==> src/rtl/alu_pkg.sv <==
// alu_pkg: shared ALU opcode encodings and default datapath width.
package alu_pkg;
    localparam int WIDTH_DEFAULT = 32;
    localparam logic [2:0] ALU_ADDU = 3'b000;
    localparam logic [2:0] ALU_ADD  = 3'b001;
    localparam logic [2:0] ALU_OR   = 3'b010;
    localparam logic [2:0] ALU_AND  = 3'b011;
    localparam logic [2:0] ALU_SUBU = 3'b100;
    localparam logic [2:0] ALU_SUB  = 3'b101;
    localparam logic [2:0] ALU_SLTU = 3'b110;
    localparam logic [2:0] ALU_SLT  = 3'b111;
endpackage

==> src/rtl/mips_alu_addsub.sv <==
// mips_alu_addsub: shared adder computing X+Y or X+~Y+1 with carry and signed overflow.
module mips_alu_addsub
    import alu_pkg::*;
#(
    parameter int WIDTH = WIDTH_DEFAULT
) (
    input  logic [WIDTH-1:0] X,
    input  logic [WIDTH-1:0] Y,
    input  logic             sub,
    output logic [WIDTH-1:0] sum,
    output logic             carry_out,
    output logic             signed_overflow
);
    logic [WIDTH-1:0] y_eff;
    assign y_eff = sub ? ~Y : Y;
    assign {carry_out, sum} = {1'b0, X} + {1'b0, y_eff} + {{WIDTH{1'b0}}, sub};
    // Overflow when both addends share a sign the sum does not; y_eff folds in the subtract case.
    assign signed_overflow = (X[WIDTH-1] == y_eff[WIDTH-1]) && (sum[WIDTH-1] != X[WIDTH-1]);
endmodule

==> src/rtl/mips_alu.sv <==
// mips_alu: registered 32-bit MIPS ALU with opcode mux, zero detect and valid qualifier.
module mips_alu
    import alu_pkg::*;
#(
    parameter int WIDTH = WIDTH_DEFAULT
) (
    input  logic             clk,
    input  logic             rst,
    input  logic             in_valid,
    input  logic [WIDTH-1:0] X,
    input  logic [WIDTH-1:0] Y,
    input  logic [2:0]       ALUctr,
    output logic [WIDTH-1:0] R,
    output logic             Overflow,
    output logic             Zero,
    output logic             out_valid
);
    logic [WIDTH-1:0] sum;
    logic [WIDTH-1:0] result;
    logic             carry_out;
    logic             ovf;
    logic             ovf_flag;

    mips_alu_addsub #(.WIDTH(WIDTH)) u_addsub (
        .X(X),
        .Y(Y),
        .sub(ALUctr[2]),
        .sum(sum),
        .carry_out(carry_out),
        .signed_overflow(ovf)
    );

    // Compares reuse the X-Y adder; signed less corrects the sign bit by overflow.
    always_comb begin
        result   = sum;
        ovf_flag = 1'b0;
        case (ALUctr)
            ALU_OR:   result = X | Y;
            ALU_AND:  result = X & Y;
            ALU_SLTU: result = {{(WIDTH-1){1'b0}}, ~carry_out};
            ALU_SLT:  result = {{(WIDTH-1){1'b0}}, sum[WIDTH-1] ^ ovf};
            ALU_ADD,
            ALU_SUB:  ovf_flag = ovf;
            default:  result = sum;
        endcase
    end

    always_ff @(posedge clk) begin
        if (rst) begin
            R         <= '0;
            Overflow  <= 1'b0;
            Zero      <= 1'b0;
            out_valid <= 1'b0;
        end else begin
            out_valid <= in_valid;
            if (in_valid) begin
                R        <= result;
                Overflow <= ovf_flag;
                Zero     <= (result == '0);
            end
        end
    end
endmodule

==> config.mk <==
export PLATFORM = ihp-sg13g2
export DESIGN_NAME = mips_alu
export DESIGN_NICKNAME = d
export VERILOG_FILES = /design/src/rtl/alu_pkg.sv /design/src/rtl/mips_alu_addsub.sv /design/src/rtl/mips_alu.sv
export SDC_FILE = /design/constraint.sdc
export NUM_CORES = 1
export LEC_CHECK = 0
export ABC_AREA = 1
export BUFFER_PORTS_ARGS = -buffer_cell sg13g2_buf_4
export CORE_ASPECT_RATIO = 1.2
export CORE_MARGIN = 20
export CORE_UTILIZATION = 31
export CTS_CLUSTER_SIZE = 8
export DETAILED_ROUTE_END_ITERATION = 12
export GPL_ROUTABILITY_DRIVEN = 0
export SYNTH_ARGS = -nofsm -noshare
export SYNTH_HDL_FRONTEND = slang
export SYNTH_SLANG_ARGS = --single-unit
==> constraint.sdc <==
create_clock -name clk -period 3.9 [get_ports clk]
set_input_delay 0.195 -clock clk [delete_from_list [all_inputs] [get_ports clk]]
set_output_delay 0.195 -clock clk [all_outputs]
set_load 0.005 [all_outputs]
==> impl_metrics.json, run 1 <==
{
  "run_status": "finished, final reports clean",
  "max_clock_freq_ghz": 0.297,
  "grt_remaining_overflow": 0,
  "power_density_nw_per_um2": 129,
  "hold_viol": 0,
  "ys_warn_count": 1,
  "syn_area_sq_um": 7210,
  "wl_per_cell_microns": 22.5,
  "first_pass_iters": 4,
  "grt_pass1_wl_mm": 28.6,
  "grt_usage": 0.0687,
  "drtIter0Drc": 149,
  "initial_core_util": 0.320,
  "area_growth_pct": 27.7,
  "dp_hpwl_mm": 16.1,
  "worst_setup_path_end_kind": "flop",
  "power_mw": 1.19,
  "worst_pin_slew_ns": 0.402,
  "antenna_found_initial": 0,
  "clk_pin_slew_ns": 0.03,
  "synth-seq-area-share": 0.238,
  "irDropWorstVdd_uv": 2710,
  "setup_ws_ns": 0.531,
  "io_pins": 105,
  "wl_mm": 18.7,
  "htree_levels": 3,
  "postCtsResizedCells": 0,
  "synthTopCellsByArea": "dfrbpq_1 (24%), nand2_1 (10%), nor2_1 (9.3%), a21oi_1 (8.1%), nand3_1 (7.5%)",
  "finish.utilization": 0.409,
  "hold_path_class": "in2reg",
  "io_buffers": 104,
  "cpPeakStageDelay_ns": 0.18,
  "worstPathRequired_ns": 3.96,
  "synth.top_cell.area_share": 0.238,
  "die_area_sq_um": 37100,
  "drc_errors": 0,
  "worstPathArrival_ns": 3.43,
  "yosysTopAreaCell": "dfrbpq_1",
  "cp-start-kind": "primary input",
  "holdBufCountCts": 0,
  "numCtsBuffers": 9,
  "min_period_over_period": 0.864,
  "tns_ns": 0,
  "vias": 4486,
  "clockRootBuffer": "buf_8",
  "cap_violations": 0,
  "p_leak_nw": 866,
  "grt_max_degree": 9,
  "tritoncts": "done",
  "clock-sinks": 35,
  "syn_inst": 671,
  "clk_latency_ns": 0.18,
  "yosysUniqueCellTypes": 30,
  "rows": 43,
  "synthFlopType": "dfrbpq_1",
  "post-place-ws_ns": 0.376,
  "finClkSkew_ns": 0,
  "slew_viol_final": 0,
  "worst_slew_margin_rel": 0.840,
  "antennaDiodeCount": 0,
  "drive_gt1_frac": 0.174,
  "vias_per_cell": 5.39,
  "period_needed_ns": 3.37,
  "drv_fanout": 0,
  "clk_path_buf_depth": 2,
  "die_w_microns": 179,
  "crit_type": "in2reg",
  "syn_avg_cell_area_sq_um": 10.7,
  "hold_slack_ns": 0.156,
  "setup_viol": 0,
  "finalNetCount": 899,
  "register_area_sq_um": 1710,
  "multi_input_area_sq_um": 4820,
  "crit_fanout": 7,
  "drtAntennaViolNets": 0,
  "rsz0062_at_grt": "false",
  "cp_slowest_cell": "buf_1",
  "cp_common_cell": "nand2_2",
  "postCtsSetupBuffers": 0,
  "yosys-top-cells-count": "nand2_1 (102), nor2_1 (92), inv_1 (80), a21oi_1 (64), nand3_1 (60)",
  "yosysMostFrequentCell": "nand2_1",
  "die_h_microns": 207,
  "synth_seq_cells": 35,
  "fillers": 1542,
  "core-area_sq_um": 22500,
  "n_tap_cell": 0,
  "first_global_vias": 4528
}
[cell type report]
class / instances / share of cell area
clock inverters: 5 / 0.00295
clock buffers: 9 / 0.0230
inverters: 81 / 0.0481
repair buffers: 136 / 0.189
multi-input cells: 531 / 0.523
flip-flops and latches: 35 / 0.186
tie cells: 35 / 0.0276
[worst max-delay path, delay by kind of cell]
kind / cells / cell delay [ns]
and+or+nand+nor: 31 / 2.42
AOI/OAI and AO/OA: 4 / 0.39
buffers and inverters: 2 / 0.28
xor gates and xnor gates: 1 / 0.14
[logic make-up (layout without fill, tap and decap cells)]
family	after synthesis	count (layout)	synth area share
and+or+nand+nor	355	355	0.414
AOI/OAI and AO/OA	141	141	0.184
buffers and inverters	104	231	0.0931
xor gates and xnor gates	35	35	0.0704
DFF	35	35	0.238
other	1	35	0.00101
[power by group]
part           switching (mW)  internal (mW)  total [mW]
registers              0.0104          0.519       0.529
logic                   0.209          0.166       0.375
clock network           0.109          0.173       0.283
total                   0.328          0.858        1.19
[layout by cell type, fill, tap and decap left out]
master	netlist	final
or2_1	2	2
a21oi_1	64	64
dfrbpq_1	35	35
buf_1	20	32
nor2_2	1	1
inv_2	1	1
o21ai_1	58	58
nand2_2	22	22
nand3_1	60	60
nand4_1	8	8
a21oi_2	3	3
nor3_2	1	1
a22oi_1	14	14
nor2b_2	3	3
inv_1	80	85
nand3b_1	9	9
a21o_1	2	2
nor2b_1	25	25
nand2b_1	13	13
tiehi	1	35
and2_1	6	6
nor3_1	9	9
nor2_1	92	92
buf_8	1	9
buf_4	1	104
nand2b_2	1	1
nor4_1	1	1
xnor2_1	35	35
nand2_1	102	102
[metrics by stage]
| stage | std cells | instance area [sq um] |
|---|---|---|
| 5_1_grt | 832 | 9210 |
| 4_1_cts | 832 | 9210 |
| 3_3_place_gp | 818 | 8970 |
| 2_1_floorplan | 705 | 7460 |
| 6_report | 832 | 9210 |
| 3_5_place_dp | 818 | 8970 |
[per-layer routing]
| metal | vias to the layer above | track usage | wire length, microns |
|---|---|---|---|
| Metal1 | 2497 | - | - |
| Metal2 | 1927 | 0.178 | 10600 |
| Metal3 | 62 | 0.104 | 7810 |
| Metal4 | 0 | 0 | 357 |
| Metal5 | - | 0 | 0 |
[registers in the layout, summed over array words and instances (netlist names)]
| signal | count |
|---|---|
| R | 32 |
| out_valid | 1 |
| Zero | 1 |
| Overflow | 1 |
[path summary, 6_finish.rpt]
kind                                            start  slack [ns]                    end  cells past startpoint
worst min register to register  Overflow$_SDFFE_PP0P_        0.31  Overflow$_SDFFE_PP0P_                      2
worst min-delay path                              rst        0.16      Zero$_SDFFE_PP0P_                      2
worst max-delay path                        ALUctr[2]        0.53      Zero$_SDFFE_PP0P_                     38
worst max register to register     R[13]$_SDFFE_PP0P_        3.36     R[13]$_SDFFE_PP0P_                      2
(Power assumes the default switching activity.)
==> run 2, diff against run 1 <==
- RECOVER_POWER: default -> 50
- SKIP_LAST_GASP: default -> 1
- clock period: 3.9 -> 2.9 ns (I/O delays scaled with it)
==> run 2 against run 1 <==
The flow now finishes with violations (setup timing). Core utilization up 5.2 points. Non-clock buffer count rose by 148. Global-route usage is 0.45 points higher. Clock skew unchanged. Power rose by 44%. Clock-buffer cell count unchanged. Combinational power is 63% higher. Sequential power is 34% higher. First-iteration DRC count rose by 87%. Largest power group unchanged.
==> impl_metrics.json, run 2 (synthesized netlist as in run 1, its figures left out) <==
{
  "drc_errors": 0,
  "finClkSkew_ns": 0,
  "io_buffers": 104,
  "tns_ns": -0.520,
  "worstPathArrival_ns": 3.09,
  "drive_gt1_frac": 0.143,
  "rsz0062_at_grt": "true",
  "hold_slack_ns": 0.112,
  "crit_type": "in2reg",
  "largest_reg_flops": 32,
  "cp_slowest_cell": "o21ai_1",
  "grt_usage": 0.0732,
  "first_global_vias": 5094,
  "initial_core_util": 0.320,
  "die_w_microns": 179,
  "worstReg2RegStart": "R[30]$_SDFFE_PP0P_",
  "clkPwrFrac": 0.225,
  "clk_pin_slew_ns": 0.03,
  "finish.utilization": 0.461,
  "combPwrFrac": 0.359,
  "worst_slew_margin_rel": 0.873,
  "io_pins": 105,
  "holdBufCountCts": 0,
  "grt_remaining_overflow": 0,
  "run_status": "finished, violations left",
  "wl_per_cell_microns": 20.5,
  "vias_per_cell": 5.23,
  "n_tap_cell": 0,
  "cp-start-kind": "primary input",
  "clk_path_buf_depth": 2,
  "cpPeakStageDelay_ns": 0.14,
  "rows": 43,
  "max_clock_freq_ghz": 0.329,
  "rrSetupSlack_ns": 2.43,
  "cp_common_cell": "nand2_2",
  "seq_power_share": 0.416,
  "clock-sinks": 35,
  "dp_hpwl_mm": 16.7,
  "drtIter0Drc": 278,
  "power.internal_mw": 1.22,
  "fillers": 1504,
  "die_h_microns": 207,
  "clk_latency_ns": 0.17,
  "htree_levels": 3,
  "slew_viol_final": 0,
  "grt_max_degree": 9,
  "max_flop_register": "R",
  "vias": 5129,
  "worstSetupEndpoint": "Zero$_SDFFE_PP0P_",
  "layout_common_cells": "buf_1 (180), nand2_1 (92), nor2_1 (88)",
  "r2r-end": "R[30]$_SDFFE_PP0P_",
  "finalNetCount": 1047,
  "p_leak_nw": 796,
  "power_switching_uw": 480,
  "core-area_sq_um": 22500,
  "worst_setup_path_end_kind": "flop",
  "tritoncts": "done",
  "hold_path_class": "in2reg",
  "die_area_sq_um": 37100,
  "wl_mm": 20.1,
  "area_growth_pct": 44.1,
  "worstPathRequired_ns": 2.96,
  "startpoint": "ALUctr[2]",
  "multi_input_area_sq_um": 4900,
  "layout_commonest_cell": "buf_1",
  "drtAntennaViolNets": 0,
  "register_area_sq_um": 1710,
  "min_period_over_period": 1.05,
  "crit_fanout": 7,
  "antenna_found_initial": 0,
  "power_density_nw_per_um2": 164,
  "antennaDiodeCount": 0,
  "period_needed_ns": 3.04,
  "first_pass_iters": 5,
  "clockRootBuffer": "buf_8",
  "drv_fanout": 0,
  "cap_violations": 0,
  "worst_pin_slew_ns": 0.318,
  "setup_viol": 6,
  "grt_pass1_wl_mm": 30.9,
  "violations": "setup timing",
  "setup_ws_ns": -0.136,
  "numCtsBuffers": 9,
  "hold_path_startpoint": "rst",
  "hold_viol": 0,
  "irDropWorstVdd_uv": 2000,
  "ff2ff_path_depth": 2,
  "netSwitchingFraction": 0.282
}
run 2: changes by cell type in the layout (fill, tap and decap cells not counted), moves of 5 or more:
cell           before  now
buf_1              32  180
buf_4             104   74
dlygate4sd2_1       0   25
nand2_1           102   92
nand2_2            22   32
a21oi_1            64   59
a21oi_2             3    8
run 2: power by group through the flow:
stage | registers (mW) | clock network (mW) | logic (mW)
3_3_place_gp | 0.717 | 0 | 0.565
3_5_place_dp | 0.718 | 0 | 0.569
4_1_cts | 0.713 | 0.396 | 0.598
5_1_grt | 0.712 | 0.418 | 0.683
2_1_floorplan | 0.714 | 0 | 0.322
6_report | 0.709 | 0.383 | 0.612
run 2: routing by layer:
layer	share of wire	wire (microns)	global-route usage
Metal2	0.54	10800	0.190
Metal3	0.41	8230	0.111
Metal4	0.049	992	0.000851
Metal5	0.00055	11	0
run 2: how the worst min path moves through the flow:
stage / to / slack (ns) / cells after the start
floorplan: Zero$_SDFFE_PP0P_ / 0.19 / 1
global placement: Zero$_SDFFE_PP0P_ / 0.30 / 2
detailed placement: Zero$_SDFFE_PP0P_ / 0.29 / 2
CTS: Zero$_SDFFE_PP0P_ / 0.10 / 2
global route: Zero$_SDFFE_PP0P_ / 0.10 / 2
finish: Zero$_SDFFE_PP0P_ / 0.11 / 2
run 2: per-stage QoR:
step                total power, mW  setup WS (ns)  cell area (sq um)  cells
floorplan                      1.04         0.0449               7460    705
global placement               1.28         -0.312               9770    927
detailed placement             1.29         -0.340               9770    927
CTS                            1.71        -0.0933              10300    969
global route                   1.81         -0.489              10400    980
finish                         1.70         -0.136              10400    980
run 2: final cells by class:
| cell class | instances | area share |
|---|---|---|
| clock buffers | 9 | 0.0204 |
| clock inverters | 5 | 0.00262 |
| inverters | 81 | 0.0428 |
| multi-input cells | 531 | 0.471 |
| flip-flops and latches | 35 | 0.165 |
| tie cells | 35 | 0.0244 |
| repair buffers | 284 | 0.273 |
run 2: repair_timing:
item | 4_1_cts | 5_1_grt
resized for setup | 9 | 15
setup buffers | 28 | 12
setup endpoints to repair | 5 | 11
pin swaps | 7 | 10
run 2: critical path, delay by kind of cell:
kind | cells | cell delay [ns]
AND/OR/NAND/NOR | 31 | 2.24
AO/OA/AOI/OAI | 5 | 0.49
buffers and inverters | 3 | 0.17
==> run 3, diff against run 2 <==
- clock period: 2.9 -> 2.45 ns (I/O delays scaled with it)
==> run 3 against run 2 <==
The run still ends with setup timing unresolved. Cell area up 7.4%. Sequential cell count did not move. Power up 24%. First-iteration DRC count fell by 6.5%.
==> impl_metrics.json, run 3 (synthesized netlist as in run 1, its figures left out) <==
{
  "period_needed_ns": 3.06,
  "grt_pass1_wl_mm": 32.1,
  "worst_slew_margin_rel": 0.895,
  "grt_max_degree": 9,
  "clockRootBuffer": "buf_8",
  "p_leak_nw": 759,
  "clk_latency_ns": 0.17,
  "crit_type": "in2reg",
  "io_buffers": 104,
  "netSwitchingFraction": 0.288,
  "first_pass_iters": 4,
  "cp_slowest_cell": "xnor2_1",
  "rsz0062_at_grt": "true",
  "hold_path_class": "in2reg",
  "finalNetCount": 1125,
  "holdPathStages": 2,
  "tritoncts": "done",
  "clk_path_buf_depth": 2,
  "n_tap_cell": 0,
  "die_area_sq_um": 37100,
  "first_global_vias": 5168,
  "finClkSkew_ns": 0,
  "drive_gt1_frac": 0.173,
  "wl_per_cell_microns": 20.2,
  "vias": 5382,
  "initial_core_util": 0.320,
  "die_h_microns": 207,
  "htree_levels": 3,
  "clkPwrFrac": 0.212,
  "seq_power_share": 0.398,
  "cp_num_buf_inv": 9,
  "ff2ff_path_depth": 2,
  "power_density_nw_per_um2": 189,
  "rrSetupSlack_ns": 1.97,
  "worst_setup_path_end_kind": "flop",
  "setup_viol": 14,
  "cp-start-kind": "primary input",
  "worstReg2RegStart": "R[30]$_SDFFE_PP0P_",
  "grt_remaining_overflow": 0,
  "fillers": 1465,
  "numCtsBuffers": 9,
  "grt_usage": 0.0763,
  "largest_reg_flops": 32,
  "rows": 43,
  "wl_mm": 21.4,
  "hold_viol": 0,
  "dp_hpwl_mm": 17.5,
  "combPwrFrac": 0.390,
  "area_growth_pct": 54.6,
  "max_clock_freq_ghz": 0.327,
  "layout_commonest_cell": "buf_1",
  "cpPeakStageDelay_ns": 0.13,
  "drv_fanout": 0,
  "slew_viol_final": 0,
  "hold_path_startpoint": "rst",
  "drtAntennaViolNets": 0,
  "power.internal_mw": 1.50,
  "drc_errors": 0,
  "path_delay_family": "simple AND/OR/NAND/NOR gates",
  "worstPathRequired_ns": 2.50,
  "layout_common_cells": "buf_1 (248), nor2_1 (84), nand2_1 (83)",
  "min_period_over_period": 1.25,
  "min_to": "Zero$_SDFFE_PP0P_",
  "holdBufCountCts": 0,
  "antenna_found_initial": 0,
  "setup_ws_ns": -0.613,
  "die_w_microns": 179,
  "drtIter0Drc": 260,
  "vias_per_cell": 5.09,
  "run_status": "finished, violations left",
  "violations": "setup timing",
  "power_switching_uw": 608,
  "register_area_sq_um": 1710,
  "antennaDiodeCount": 0,
  "cap_violations": 0,
  "irDropWorstVdd_uv": 4180,
  "multi_input_area_sq_um": 5030,
  "max_flop_register": "R",
  "clk_pin_slew_ns": 0.03,
  "finish.utilization": 0.495,
  "clock-sinks": 35,
  "worst-path-stages": 44,
  "r2r-end": "R[30]$_SDFFE_PP0P_",
  "cp_common_cell": "nand2_2",
  "worst_pin_slew_ns": 0.264,
  "core-area_sq_um": 22500,
  "crit_fanout": 6,
  "io_pins": 105,
  "tns_ns": -4.80,
  "worstPathArrival_ns": 3.12
}
[run 3: layout make-up]
class / instances / share of cell area
multi-input cells: 531 / 0.451
tie cells: 35 / 0.0228
inverters: 81 / 0.0410
clock inverters: 5 / 0.00244
flip-flops and latches: 35 / 0.154
repair buffers: 362 / 0.310
clock buffers: 9 / 0.0190
[run 3: worst max path at each step]
stage,to,from
after floorplan,Zero$_SDFFE_PP0P_,ALUctr[2]
after global placement,Zero$_SDFFE_PP0P_,ALUctr[2]
after detailed placement,Zero$_SDFFE_PP0P_,ALUctr[2]
after CTS,Zero$_SDFFE_PP0P_,ALUctr[2]
after global routing,Zero$_SDFFE_PP0P_,ALUctr[2]
final,Zero$_SDFFE_PP0P_,ALUctr[2]
[run 3: through the flow]
step	cell area (sq um)	setup WS [ns]	instances	total power [mW]	hold WS, ns
4_1_cts	10900	-0.581	1046	2.07	0.0807
5_1_grt	11200	-0.939	1058	2.24	0.0737
6_report	11200	-0.613	1058	2.11	0.0924
3_5_place_dp	10200	-0.827	981	1.56	0.271
2_1_floorplan	7470	-0.383	705	1.23	0.172
3_3_place_gp	10200	-0.770	981	1.55	0.270
[run 3: power groups by stage]
stage | clock network [mW] | registers (mW) | logic, mW
after floorplan | 0 | 0.845 | 0.383
after global placement | 0 | 0.848 | 0.701
after detailed placement | 0 | 0.849 | 0.710
after CTS | 0.462 | 0.843 | 0.769
after global routing | 0.490 | 0.843 | 0.911
final | 0.448 | 0.840 | 0.822
[run 3: layer usage]
layer / GRT usage / vias up / routed length, microns
Metal5: 0 / - / 0
Metal4: 0 / 0 / 822
Metal3: 0.113 / 118 / 8570
Metal2: 0.202 / 2320 / 12000
Metal1: - / 2944 / -
[run 3: timing repair]
| action | 4_1_cts | 5_1_grt |
|---|---|---|
| setup buffers | 52 | 30 |
| pin swaps | 12 | 30 |
| resized for setup | 14 | 50 |
| endpoints found under the setup margin | 14 | 17 |
